[src/rtl/toa_code_assembler_if.sv]
// Hit input and assembled-word output bundle for toa_code_assembler.
// master = hit source / word consumer, slave = assembler.
interface toa_code_assembler_if;
    logic       hit_valid;
    logic [6:0] fine_code;
    logic [1:0] bubble_err;
    logic [2:0] coarse_cnt;
    logic       out_ready;
    logic       out_valid;
    logic [9:0] toa_code;
    logic [1:0] out_flags;
    logic [7:0] drop_cnt;
    logic [7:0] err_cnt;

    modport master (
        output hit_valid,
        output fine_code,
        output bubble_err,
        output coarse_cnt,
        output out_ready,
        input  out_valid,
        input  toa_code,
        input  out_flags,
        input  drop_cnt,
        input  err_cnt
    );

    modport slave (
        input  hit_valid,
        input  fine_code,
        input  bubble_err,
        input  coarse_cnt,
        input  out_ready,
        output out_valid,
        output toa_code,
        output out_flags,
        output drop_cnt,
        output err_cnt
    );
endinterface

[src/rtl/toa_code_assembler.sv]
// Registers a fine/coarse hit, assembles coarse*126+fine into a 10-bit TOA code and
// buffers it in a small FIFO. Define TOA_ERR_COUNT_EN to enable the flagged-word counter.
module toa_code_assembler #(
    parameter int unsigned FIFO_DEPTH = 2
) (
    input logic                 clk,
    input logic                 reset,
    toa_code_assembler_if.slave bus
);

    localparam int unsigned PtrW = $clog2(FIFO_DEPTH);
    localparam int unsigned CntW = $clog2(FIFO_DEPTH + 1);

    typedef logic [PtrW-1:0] ptr_t;
    typedef logic [CntW-1:0] cnt_t;

    typedef struct packed {
        logic [1:0] flags;
        logic [9:0] code;
    } word_t;

    // Stage 1: input capture
    logic       s1_valid_q;
    logic [6:0] s1_fine_q;
    logic [1:0] s1_bubble_q;
    logic [2:0] s1_coarse_q;

    always_ff @(posedge clk or posedge reset) begin
        if (reset) begin
            s1_valid_q  <= 1'b0;
            s1_fine_q   <= '0;
            s1_bubble_q <= '0;
            s1_coarse_q <= '0;
        end else begin
            s1_valid_q <= bus.hit_valid;
            if (bus.hit_valid) begin
                s1_fine_q   <= bus.fine_code;
                s1_bubble_q <= bus.bubble_err;
                s1_coarse_q <= bus.coarse_cnt;
            end
        end
    end

    // Stage 2: assembly, written straight into the FIFO
    logic       fine_oor;
    logic [6:0] fine_clamped;
    logic [9:0] coarse_x126;
    word_t      asm_word;

    always_comb begin
        fine_oor       = (s1_fine_q >= 7'd126);
        fine_clamped   = fine_oor ? 7'd125 : s1_fine_q;
        // coarse*126 = coarse*128 - coarse*2
        coarse_x126    = {s1_coarse_q, 7'b0} - {6'b0, s1_coarse_q, 1'b0};
        asm_word.code  = coarse_x126 + {3'b0, fine_clamped};
        asm_word.flags = {fine_oor, |s1_bubble_q};
    end

    // Output FIFO
    word_t mem_q [FIFO_DEPTH];
    ptr_t  wr_ptr_q, wr_ptr_d;
    ptr_t  rd_ptr_q, rd_ptr_d;
    cnt_t  count_q, count_d;
    logic  full;
    logic  fifo_valid;
    logic  push_req;
    logic  push;
    logic  pop;
    logic  drop;

    function automatic ptr_t ptr_inc(input ptr_t p);
        return (p == PtrW'(FIFO_DEPTH - 1)) ? '0 : p + 1'b1;
    endfunction

    always_comb begin
        fifo_valid = (count_q != '0);
        full       = (count_q == CntW'(FIFO_DEPTH));
        push_req   = s1_valid_q;
        pop        = fifo_valid && bus.out_ready;
        // A full FIFO that is popping this cycle still has room
        push       = push_req && (!full || pop);
        drop       = push_req && full && !pop;

        wr_ptr_d = push ? ptr_inc(wr_ptr_q) : wr_ptr_q;
        rd_ptr_d = pop  ? ptr_inc(rd_ptr_q) : rd_ptr_q;

        count_d = count_q;
        unique case ({push, pop})
            2'b10:   count_d = count_q + 1'b1;
            2'b01:   count_d = count_q - 1'b1;
            default: count_d = count_q;
        endcase
    end

    always_ff @(posedge clk or posedge reset) begin
        if (reset) begin
            wr_ptr_q <= '0;
            rd_ptr_q <= '0;
            count_q  <= '0;
        end else begin
            wr_ptr_q <= wr_ptr_d;
            rd_ptr_q <= rd_ptr_d;
            count_q  <= count_d;
        end
    end

    always_ff @(posedge clk or posedge reset) begin
        if (reset) begin
            for (int i = 0; i < FIFO_DEPTH; i++) begin
                mem_q[i] <= '0;
            end
        end else if (push) begin
            mem_q[wr_ptr_q] <= asm_word;
        end
    end

    // Drop counter
    logic [7:0] drop_cnt_q;

    always_ff @(posedge clk or posedge reset) begin
        if (reset) begin
            drop_cnt_q <= '0;
        end else if (drop && (drop_cnt_q != 8'hFF)) begin
            drop_cnt_q <= drop_cnt_q + 8'd1;
        end
    end

`ifdef TOA_ERR_COUNT_EN
    logic [7:0] err_cnt_q;

    always_ff @(posedge clk or posedge reset) begin
        if (reset) begin
            err_cnt_q <= '0;
        end else if (push && (asm_word.flags != 2'b00) && (err_cnt_q != 8'hFF)) begin
            err_cnt_q <= err_cnt_q + 8'd1;
        end
    end

    assign bus.err_cnt = err_cnt_q;
`else
    assign bus.err_cnt = '0;
`endif

    // Outputs: gated so an empty or reset FIFO presents all-zero
    word_t head;

    always_comb begin
        head          = mem_q[rd_ptr_q];
        bus.out_valid = fifo_valid;
        bus.toa_code  = fifo_valid ? head.code  : '0;
        bus.out_flags = fifo_valid ? head.flags : '0;
        bus.drop_cnt  = drop_cnt_q;
    end

endmodule

[src/flat_wrapper.sv]
// flat-port wrapper written by rule: the top's interface ports become plain ports
module toa_code_assembler_flat 
#(
    parameter int unsigned FIFO_DEPTH = 2
)
  (clk, reset, bus_hit_valid, bus_fine_code, bus_bubble_err, bus_coarse_cnt, bus_out_ready, bus_out_valid, bus_toa_code, bus_out_flags, bus_drop_cnt, bus_err_cnt);
  toa_code_assembler_if bus_i ();
  input logic clk;
  input logic reset;
  input wire logic [$bits(bus_i.hit_valid)-1:0] bus_hit_valid;
  input wire logic [$bits(bus_i.fine_code)-1:0] bus_fine_code;
  input wire logic [$bits(bus_i.bubble_err)-1:0] bus_bubble_err;
  input wire logic [$bits(bus_i.coarse_cnt)-1:0] bus_coarse_cnt;
  input wire logic [$bits(bus_i.out_ready)-1:0] bus_out_ready;
  output wire logic [$bits(bus_i.out_valid)-1:0] bus_out_valid;
  output wire logic [$bits(bus_i.toa_code)-1:0] bus_toa_code;
  output wire logic [$bits(bus_i.out_flags)-1:0] bus_out_flags;
  output wire logic [$bits(bus_i.drop_cnt)-1:0] bus_drop_cnt;
  output wire logic [$bits(bus_i.err_cnt)-1:0] bus_err_cnt;
  assign bus_i.hit_valid = bus_hit_valid;
  assign bus_i.fine_code = bus_fine_code;
  assign bus_i.bubble_err = bus_bubble_err;
  assign bus_i.coarse_cnt = bus_coarse_cnt;
  assign bus_i.out_ready = bus_out_ready;
  assign bus_out_valid = bus_i.out_valid;
  assign bus_toa_code = bus_i.toa_code;
  assign bus_out_flags = bus_i.out_flags;
  assign bus_drop_cnt = bus_i.drop_cnt;
  assign bus_err_cnt = bus_i.err_cnt;
  toa_code_assembler #(.FIFO_DEPTH(FIFO_DEPTH)) u_core (.clk(clk), .reset(reset), .bus(bus_i));
endmodule
[config.mk]
export PLATFORM = asap7
export DESIGN_NAME = toa_code_assembler_flat
export DESIGN_NICKNAME = d
export VERILOG_FILES = /design/src/rtl/toa_code_assembler_if.sv /design/src/rtl/toa_code_assembler.sv /design/src/flat_wrapper.sv
export SDC_FILE = /design/constraint.sdc
export NUM_CORES = 1
export LEC_CHECK = 0
export BUFFER_PORTS_ARGS = -buffer_cell BUFx4_ASAP7_75t_R
export CAP_MARGIN = 20
export CORE_ASPECT_RATIO = 1.1
export CORE_MARGIN = 1
export CORE_UTILIZATION = 58
export CORNER = WC
export DETAILED_ROUTE_END_ITERATION = 10
export PLACE_DENSITY = 0.82
export SYNTH_ARGS = -nofsm -noshare
export SYNTH_HDL_FRONTEND = slang
export SYNTH_SLANG_ARGS = --single-unit
[constraint.sdc]
# times in ps, capacitances in fF
create_clock -name clk -period 680 [get_ports clk]
set_clock_uncertainty 20 [all_clocks]
set_input_delay 136 -clock clk [delete_from_list [all_inputs] [get_ports clk]]
set_output_delay 136 -clock clk [all_outputs]
set_load 2 [all_outputs]
# ---- After elaboration in Yosys (flattened, before gate mapping)
# Index checks and enable logic that the tools add are counted.
dict set report op_classes {
  addsub 7
  magnitude_cmp 4
  eq_ne 4
  mux 12
  bitwise_logic 2
  n_reduce_logical 12
}
# op n
set op_table {}
lappend op_table {{$mux W12} 4}
lappend op_table {{$bwmux W24} 1}
lappend op_table {{$demux W12 S1} 1}
lappend op_table {{$add A10 B7 Y10} 1}
lappend op_table {{$mux W10} 1}
lappend op_table {{$sub A10 B4 Y10} 1}
lappend op_table {{$add A8 B1 Y8 const B} 1}
lappend op_table {{$ne A8 B8 Y1 const B} 1}
lappend op_table {{$ge A7 B7 Y1 const B} 1}
lappend op_table {{$mux W7} 1}
lappend op_table {{$logic_and A1 B1 Y1} 6}
lappend op_table {{$eq A2 B2 Y1 const B} 2}
lappend op_table {{$ge A2 B2 Y1 const B} 2}
lappend op_table {{$not A1 Y2} 2}
lappend op_table {{$pmux W2 S2} 1}
lappend op_table {{$reduce_bool A2 Y1} 2}
lappend op_table {{$add A1 B1 Y1 const B} 2}
lappend op_table {{$add A2 B1 Y2 const B} 1}
lappend op_table {{$eq A2 B1 Y1 const B} 1}
lappend op_table {{$logic_not A1 Y1} 2}
lappend op_table {{$lt A2 B1 Y1 const B} 1}
lappend op_table {{$mux W1} 2}
lappend op_table {{$mux W2} 1}
lappend op_table {{$reduce_or A2 Y1} 1}
lappend op_table {{other kinds (2)} 2}
dict set report totals {
  reg_bits 49
  inputBits 16
  output_inout_bits 29
  word_cells 53
}

# ---- Depth between registers and ports, before layout
# Gate-level depths: netlist of run 1.
dict set report depth {
  ltp_word 6
  depth_mapped 8
  ltp_nobuf 7
}

# ---- Worst setup path after synthesis of run 1
# OpenSTA, ideal clock, no wires.
dict set report synth_path {
  kind {register to register}
  startpoint {register u_core.s1_fine_q[6]}
  endpoint {register u_core.mem_q[14] (netlist name)}
  setup_ps 37.3
  arrival_ps 433.5
  t_required_ps 622.7
  path_slack_ps 189.2
  path_stages_with_launch 8
  n_path_buf 1
  period_less_slack_ps 490.8
  cell_sequence {DFFASRHQNx1 -> BUFx6f -> OR5x2 -> AOI21x1 -> INVx1 -> FAx1 -> AND2x2 -> AOI21x1}
}
dict set report synth_between {
  elab_chain_cells 4
}
# item line_no
set synth_rtl {}
lappend synth_rtl {{start, declared} toa_code_assembler.sv:24} ;# logic [6:0] s1_fine_q;
lappend synth_rtl {{start signal, assigned} toa_code_assembler.sv:37} ;# s1_fine_q <= bus.fine_code;
lappend synth_rtl {{$ge A7 B7 Y1} toa_code_assembler.sv:51} ;# fine_oor = (s1_fine_q >= 7'd126);
lappend synth_rtl {{$mux W7} toa_code_assembler.sv:52} ;# fine_clamped = fine_oor ? 7'd125 : s1_fine_q;
lappend synth_rtl {{$add A10 B7 Y10} toa_code_assembler.sv:55} ;# asm_word.code = coarse_x126 + {3'b0, fine_clamped};
lappend synth_rtl {{$bwmux W24} toa_code_assembler.sv:113} ;# mem_q[wr_ptr_q] <= asm_word;
lappend synth_rtl {{end signal, assigned by index} toa_code_assembler.sv:113}
lappend synth_rtl {{end, declared} toa_code_assembler.sv:60} ;# word_t mem_q [FIFO_DEPTH];
# Every way passes these cells.
# A chain may end at the register's enable or synchronous reset.

# ---- Worst setup path in the final report of run 1
dict set report layout_path {
  startpoint {register u_core.count_q[0]}
  endpoint {output port bus_toa_code[2]}
}
dict set report layout_between {
  elab_chain_cells 2
}
# item line_no
set layout_rtl {}
lappend layout_rtl {{start, declared} toa_code_assembler.sv:63} ;# cnt_t count_q, count_d;
lappend layout_rtl {{start signal, assigned} toa_code_assembler.sv:103} ;# count_q <= count_d;
lappend layout_rtl {{$reduce_bool A2 Y1} toa_code_assembler.sv:76} ;# fifo_valid = (count_q != '0);
lappend layout_rtl {{$mux W10} toa_code_assembler.sv:150} ;# bus.toa_code = fifo_valid ? head.code : '0;
lappend layout_rtl {{end, declared} flat_wrapper.sv:16} ;# output wire logic [$bits(bus_i.toa_code)-1:0] bus_toa_code;
# Every way passes these cells.

==> results of run 1 <==
## state kept, by name, summed over array words and instances (netlist names)
name and count:
u_core.s1_bubble_q 2, u_core.bus.drop_cnt 8, u_core.wr_ptr_q 1, u_core.s1_coarse_q 3, u_core.push_req 1, u_core.count_q 2
u_core.mem_q 24, u_core.s1_fine_q 7, u_core.rd_ptr_q 1
## cells in the mapped netlist, types with 2 or more instances
master,instances
DFFASRHQNx1,49
XNOR2x1,2
OA211x2,18
NAND2x1,32
AO31x2,2
BUFx3,6
OR3x1,6
OAI21x1,2
OA21x2,15
OR4x1,6
OR2x2,4
NOR2x1,16
XNOR2x2,13
BUFx2,29
AO21x2,5
AND3x1,5
AO21x1,14
AOI21x1,5
INVx1,34
AND2x2,13
## critical path: cells and delay by family (launching register included)
family,cells,cell delay [ps]
compound gates,1,65
buf+inv,1,39
flops,1,137
simple gates,1,94
## metrics by stage
stage / setup WS [ps] / std cells / hold WS [ps] / power, mW
after global placement: 162 / 410 / 64.8 / 0.233
final: 104 / 418 / 40.0 / 0.268
after floorplan: 189 / 343 / 60.9 / 0.217
after global routing: 78.8 / 418 / 31.0 / 0.278
after detailed placement: 153 / 410 / 67.9 / 0.235
after CTS: 97.4 / 418 / 37.4 / 0.270
## power by group
part / leakage, nW / internal [mW] / switching (mW) / total, mW
logic: 270 / 0.0694 / 0.0552 / 0.125
registers: 122 / 0.0913 / 0.0154 / 0.107
clock network: 14.1 / 0.0167 / 0.0197 / 0.0364
## per-layer routing
metal | wire, µm | global-route usage | up-vias
M7 | 0 | 0 | -
M6 | 0 | 0 | 0
M5 | 24 | 0.0242 | 0
M4 | 62 | 0.0288 | 22
M3 | 290 | 0.148 | 121
M2 | 226 | 0.151 | 1378
M1 | - | - | 979
## cell usage in the layout, fill, tap and decap left out
cell type | netlist | routed
OR4x1 | 6 | 6
TIELOx1 | 1 | 8
OA221x2 | 1 | 1
XNOR2x2 | 13 | 13
OR5x1 | 1 | 1
AOI21x1 | 5 | 5
NAND3x1 | 1 | 1
OA211x2 | 18 | 18
NAND2x2 | 1 | 1
AO32x1 | 1 | 1
AO31x2 | 2 | 2
BUFx10 | 0 | 2
NAND2x1 | 32 | 32
INVx2 | 0 | 1
OR5x2 | 1 | 1
AO211x2 | 1 | 1
INVx1 | 34 | 33
NOR2x1 | 16 | 16
AND2x2 | 13 | 13
OA31x2 | 1 | 1
OA21x2 | 15 | 15
AO21x1 | 14 | 14
OAI21x1 | 2 | 2
OR2x2 | 4 | 4
BUFx4 | 0 | 36
AND3x1 | 5 | 5
OR3x1 | 6 | 6
XNOR2x1 | 2 | 2
AO21x2 | 5 | 5
FAx1 | 1 | 1
DFFASRHQNx1 | 49 | 49
BUFx2 | 29 | 9
TIEHIx1 | 1 | 49
## area by class of cell
class | instances | area [µm²] | area share
repair buffers | 39 | 3.89 | 0.0827
flip-flops and latches | 49 | 18.6 | 0.395
tie cells | 57 | 2.49 | 0.0530
well taps | 64 | 1.87 | 0.0396
inverters | 34 | 1.50 | 0.0319
multi-input cells | 167 | 17.9 | 0.380
clock buffers | 8 | 0.846 | 0.0180
## kinds of logic after synthesis
| kind of cell | share of synthesized area |
|---|---|
| AO/OA/AOI/OAI | 0.182 |
| flip-flops | 0.455 |
| AND/OR/NAND/NOR | 0.191 |
| XOR/XNOR | 0.0596 |
| adder cells (fa/ha/maj) | 0.00500 |
| other | 0.00214 |
| buffers and inverters | 0.105 |
## worst max-delay path by stage
| stage | startpoint | end | slack [ps] | cells past startpoint |
|---|---|---|---|---|
| floorplan | u_core.s1_fine_q[6] | u_core.mem_q[14] | 189 | 7 |
| global placement | u_core.s1_fine_q[6] | u_core.mem_q[14] | 162 | 6 |
| detailed placement | u_core.s1_fine_q[6] | u_core.mem_q[14] | 153 | 6 |
| CTS | u_core.count_q[0] | bus_toa_code[2] | 97 | 3 |
| global route | u_core.count_q[0] | bus_toa_code[2] | 79 | 3 |
| finish | u_core.count_q[0] | bus_toa_code[2] | 104 | 3 |
==> results.yml, run 1 <==
logic_synthesis:
  post_synth_inst_count: 288
  synth_top_area_share: 0.455
  synthTopCellsByArea: "DFFASRHQNx1, NAND2x1, BUFx2, OA211x2, XNOR2x2"
  synth.cell_area_um2: 40.8
  ys_seq_area_frac: 0.455
  ys_ff_latch: 49
  yosysWarnings: 1
  syn_area_per_cell_um2: 0.142
  synthFlopType: "DFFASRHQNx1"
  synth_cell_type_count: 32
  async_reset_ff_frac: 1.00
  synth_top_cell_by_area: "DFFASRHQNx1"
setup_path:
  required_ps: 524
  reg2reg_setup_slack_ps: 144
  r2r_start: "u_core.s1_fine_q[6]"
  slowest_delay_ps: 137
  path_class: "flip-flop to primary output"
  worst-endpoint-arrival_ps: 420
  critical_path.endpoint_type: "primary output"
  cp-start-kind: "flip-flop"
  timing.rr.end: "u_core.mem_q[14]"
  cp_cell_sequence: "NAND2x1 > OA211x2 > BUFx4"
  path_max_fanout: 15
  critPathSlowestCell: "DFFASRHQNx1"
  r2r_cells: 6
grt:
  grt-ovfl-total: 0
  grt_usage: 0.0720
  grt_max_degree: 38
  grt_pass1_vias: 2382
  grt_pass1_wl_um: 1000
drt:
  drtPass1Iterations: 4
  wl_per_cell_um: 1.44
  vias: 2500
  vias_per_cell: 5.98
  drtIter0Drc: 37
  drc_errors: 0
  ant_nets: 0
  wirelength_um: 604
placed_design:
  placed_area_um2: 46.2
  portBuffers: 36
  dp_hpwl_um: 464
  place_congestion: 0.525
floorplanning:
  die_y_um: 10.8
  pin_count: 45
  coreArea_um2: 68.6
  die_area_um2: 108
  start_util: 0.595
  die_width_um: 10
  num_rows: 32
layout:
  drive_above_1_share: 0.347
  fin_util: 0.686
  design_area_um2: 47.1
  nNetsFinal: 370
  diodes: 0
  syn_to_final_growth_pct: 15.3
  n_fill_cell: 397
power:
  peakVddDrop_v: 0.00154
  p_per_area_nw_per_um2: 5690
  leakage_nw: 407
worst_hold_path:
  whs_path_depth: 1
  worstHoldEndpoint: "u_core.push_req"
  hp-start: "bus_hit_valid"
  hold_path_class: "primary input to flip-flop"
status:
  outcome: "completed"
sta:
  fmax_mhz: 1740
  setup_tns_ps: 0
  tightest_slew_ps: 252
  period_share: 0.847
  setup_violations: 0
  hold_viol: 0
  slew_headroom: 0.213
  grt_setup_unrepaired: "false"
  final_max_slew_viol_count: 0
  fin_crit_ps: 576
clocking:
  cts_tree: "done"
  root_buffer: "BUFx2"
  cts_sinks: 49
  hold_buffers: 0
  cts_made_buffers: 5
  clk_latency_ps: 83
  cts_setup_buffers: 0
  ctsHtreeMaxLevel: 2
  cts_resized: 0
  clk_pin_slew_ps: 64
  clockBufferDepth: 2
job:
  drv_cap: 0
No activity file was read; power rests on OpenSTA's default activity.
==> inputs of run 2 (changes only) <==
- CORE_UTILIZATION: 58 -> 52
- PLACE_DENSITY: 0.82 -> 0.78
- clock period: 680 -> 510 ps (I/O delays scaled with it)
==> results.yml, run 2 (synthesis results as in run 1) <==
grt:
  grt_max_degree: 29
  grt-ovfl-total: 0
  grt_usage: 0.0712
  grt_pass1_wl_um: 1090
  grt_pass1_vias: 2504
sta:
  period_share: 0.961
  hold_viol: 0
  final_max_slew_viol_count: 0
  timing.hold.ws_ps: 24.1
  slew_headroom: 0.429
  setup_violations: 0
  fin_crit_ps: 490
  setup_tns_ps: 0
  grt_setup_unrepaired: "false"
  tightest_slew_ps: 183
  fmax_mhz: 2040
clocking:
  cts_made_buffers: 5
  cts_tree: "done"
  clk_pin_slew_ps: 73
  clk_latency_ps: 88
  root_buffer: "BUFx2"
  cts_sinks: 49
  clockBufferDepth: 2
  ctsHtreeMaxLevel: 2
drt:
  ant_nets: 0
  drtIter0Drc: 52
  wirelength_um: 635
  vias: 2599
  wl_per_cell_um: 1.46
  drc_errors: 0
  vias_per_cell: 5.97
  drtPass1Iterations: 4
setup_path:
  path_max_fanout: 24
  r2r_start: "u_core.s1_fine_q[6]"
  cp-start-kind: "flip-flop"
  required_ps: 388
  worst-endpoint-arrival_ps: 368
  critical_path.endpoint_type: "primary output"
  crit_start: "u_core.rd_ptr_q"
  path_class: "flip-flop to primary output"
layout:
  n_fill_cell: 423
  design_area_um2: 48.1
  regMostFlops: "u_core.mem_q"
  syn_to_final_growth_pct: 17.8
  drive_above_1_share: 0.373
  largest_register_ff_count: 24
  diodes: 0
  stdcell_count: 435
  nNetsFinal: 383
  final_cell_mix: "DFFASRHQNx1, TIEHIx1, BUFx4, INVx1, NAND2x1"
power:
  leakage_nw: 419
  peakVddDrop_v: 0.00191
  p_per_area_nw_per_um2: 7400
placed_design:
  placed_area_um2: 47.0
  place_inst: 422
  portBuffers: 36
  dp_hpwl_um: 488
  place_congestion: 0.550
floorplanning:
  die_width_um: 10.4
  coreArea_um2: 76.8
  pin_count: 45
  die_y_um: 11.3
  die_area_um2: 118
  start_util: 0.532
  num_rows: 34
status:
  outcome: "completed"
worst_hold_path:
  hp-start: "bus_coarse_cnt[2]"
  hold_path_class: "primary input to flip-flop"
job:
  drv_cap: 0
-- run 2: changes by cell type in the layout (fill, tap and decap cells not counted) --
cell and change:
NAND2x1 -1, BUFx6f +1, INVx3 +1, BUFx10 -2, BUFx5 +1, BUFx3 +1
BUFx2 +9, INVx5 +1, NAND2x2 +1, INVx4 +1
-- run 2: per-stage QoR --
step / worst slack, ps / utilization / total power [mW]
global route: 6.11 / 0.626 / 0.370
global placement: 38.3 / 0.612 / 0.312
finish: 19.9 / 0.626 / 0.356
floorplan: 19.2 / - / 0.290
detailed placement: 28.8 / 0.612 / 0.315
CTS: 2.64 / 0.624 / 0.356
-- run 2: worst paths after layout --
| check | slack, ps | depth (start not counted) | endpoint |
|---|---|---|---|
| hold reg to reg | 63 | 1 | u_core.bus.drop_cnt[7] |
| min in group asynchronous | 37 | 2 | u_core.bus.drop_cnt[2] |
| setup reg to reg | 39 | 6 | u_core.mem_q[2] |
| hold / removal | 24 | 2 | u_core.s1_coarse_q[2] |
| setup / recovery | 20 | 4 | bus_toa_code[3] |
| max in group asynchronous | 285 | 3 | u_core.mem_q[23] |
-- run 2: repair_timing --
item,in CTS,in global routing
pin swaps,0,2
hold buffers,1,0
endpoints found under the hold margin,1,0
setup endpoints to repair,13,14
gates resized for setup,3,1
setup buffers,2,2
-- run 2: power breakdown --
group / switching (mW) / leakage [nW] / internal [mW]
logic: 0.0778 / 288 / 0.0964
clock network: 0.0298 / 8.96 / 0.0107
registers: 0.0190 / 122 / 0.122
total: 0.127 / 419 / 0.229
-- run 2: worst max-delay path, cell delays in order (launching register included) --
cell and delay, ps:
DFFASRHQNx1 107, BUFx6f 52, NAND2x1 19, OA211x2 58
BUFx4 44
-- run 2: cell type report --
cell class / count / area, µm² / area share
sequential: 49 / 18.6 / 0.386
multi-input combinational: 167 / 18.0 / 0.373
timing repair buffer: 52 / 4.97 / 0.103
tie: 57 / 2.49 / 0.0518
tap: 68 / 1.98 / 0.0412
inverter: 34 / 1.50 / 0.0312
clock buffer: 5 / 0.365 / 0.00758
clock inverter: 3 / 0.262 / 0.00545
-- run 2: per-layer routing --
metal | track usage | wire length (µm)
M7 | 0 | 0
M6 | 0 | 0
M5 | 0.0260 | 26
M4 | 0.0233 | 61
M3 | 0.146 | 324
M2 | 0.153 | 223
==> inputs of run 3 (changes only) <==
- CTS_CLUSTER_SIZE: unset -> 10
- clock period: 510 -> 435 ps (I/O delays scaled with it)
==> results.yml, run 3 (synthesis results as in run 1) <==
drt:
  wl_m2_um: 250
  drc_errors: 0
  ant_nets: 0
  vias: 2717
  dr_wl_m3_um: 342
  drtIter0Drc: 70
  wirelength_um: 690
  vias_per_cell: 5.98
  wl_per_cell_um: 1.52
  drtPass1Iterations: 4
  wl_m4_um: 74
floorplanning:
  die_y_um: 11.3
  coreArea_um2: 76.8
  die_area_um2: 118
  pin_count: 45
  die_width_um: 10.4
  num_rows: 34
  start_util: 0.532
sta:
  fin_crit_ps: 464
  slew_headroom: 0.646
  final_max_slew_viol_count: 0
  period_share: 1.07
  tightest_slew_ps: 113
  setup_slack_ps: -29.1
  hold_viol: 0
  grt_setup_unrepaired: "true"
  setup_tns_ps: -294
  timing.hold.ws_ps: 14.7
  fmax_mhz: 2150
  setup_violations: 15
placed_design:
  portBuffers: 36
  pre_cts_ws_ps: -2.76
  place_congestion: 0.568
  dp_hpwl_um: 482
layout:
  regArea_um2: 18.6
  drive_above_1_share: 0.415
  diodes: 0
  multi_input_comb_area_um2: 18.5
  nNetsFinal: 402
  n_fill_cell: 387
  syn_to_final_growth_pct: 24.3
  final_cell_mix: "DFFASRHQNx1, TIEHIx1, BUFx4, INVx1, NAND2x1"
  largest_register_ff_count: 24
  regMostFlops: "u_core.mem_q"
clocking:
  cts_sinks: 49
  clk_pin_slew_ps: 67
  cts_made_buffers: 5
  root_buffer: "BUFx2"
  clockBufferDepth: 2
  clk_latency_ps: 85
  ctsHtreeMaxLevel: 2
  cts_tree: "done"
power:
  fin_total_pwr_uw: 450
  leakage_nw: 473
  peakVddDrop_v: 0.00227
  p_per_area_nw_per_um2: 8860
worst_hold_path:
  hold_path_class: "primary input to flip-flop"
setup_path:
  critical_path.endpoint_type: "primary output"
  cp-start-kind: "flip-flop"
  required_ps: 328
  path_class: "flip-flop to primary output"
  reg2reg_setup_slack_ps: -17
  worst-endpoint-arrival_ps: 357
  path_max_fanout: 25
status:
  outcome: "finished, violations left"
  violations: "setup timing"
grt:
  gr-max-usage-layer: "M2"
  use_m3: 0.141
  grtUsagem2: 0.152
  grt_max_degree: 37
  grt_pass1_vias: 2431
  grt_pass1_wl_um: 1070
  grt-ovfl-total: 0
  grt_usage: 0.0692
  use_m4: 0.0229
job:
  drv_cap: 0
run 3: cell types whose count changed in the layout (fill, tap and decap cells not counted), sizes merged:
cell	change
BUF	+20
INV	-3
NAND2	+1
OR2	+1
run 3: cell type report:
type | count | share of cell area
Tap cell | 68 | 0.0390
Tie cell | 57 | 0.0491
Sequential cell | 49 | 0.366
Multi-Input combinational cell | 169 | 0.365
Timing Repair Buffer | 69 | 0.134
Inverter | 34 | 0.0299
Clock buffer | 8 | 0.0167
run 3: metrics by stage:
stage | area, µm² | cells | util
2_1_floorplan | 43.2 | 343 | -
3_3_place_gp | 47.8 | 432 | 0.622
3_5_place_dp | 47.8 | 432 | 0.622
4_1_cts | 49.3 | 444 | 0.642
5_1_grt | 50.8 | 454 | 0.661
6_report | 50.8 | 454 | 0.661
run 3: routing by layer:
layer,share of wire,up-vias
M3,0.50,176
M7,0,-
M4,0.11,28
M2,0.36,1467
M1,-,1046
M5,0.033,0
M6,0,0
run 3: worst paths after layout:
check / from / end / cells after the start
max in group asynchronous: reset / u_core.mem_q[10] / 4
worst max register to register: u_core.s1_fine_q[6] / u_core.mem_q[14] / 6
worst min register to register: u_core.bus.drop_cnt[7] / u_core.bus.drop_cnt[7] / 1
worst max-delay path: u_core.rd_ptr_q / bus_toa_code[3] / 4
worst min-delay path: bus_hit_valid / u_core.push_req / 2
min in group asynchronous: reset / u_core.s1_fine_q[0] / 3
run 3: critical path, cell delays in order (launching register included):
cell and delay (ps):
DFFASRHQNx1 100, BUFx10 49, NAND2x1 17, OA211x2 57
BUFx4 44
run 3: repair_timing:
action / 4_1_cts / 5_1_grt
hold buffers: 2 / 0
setup endpoints to repair: 15 / 25
pin swaps: 1 / 7
gates resized for setup: 11 / 17
hold endpoints to repair: 10 / 0
setup buffers: 2 / 7
gates cloned: 0 / 4
run 3: power by group:
part / internal [mW] / leakage (nW) / switching, mW
clock: 0.0261 / 14.1 / 0.0318
combinational: 0.128 / 337 / 0.0994
sequential: 0.143 / 122 / 0.0216
total: 0.297 / 473 / 0.153
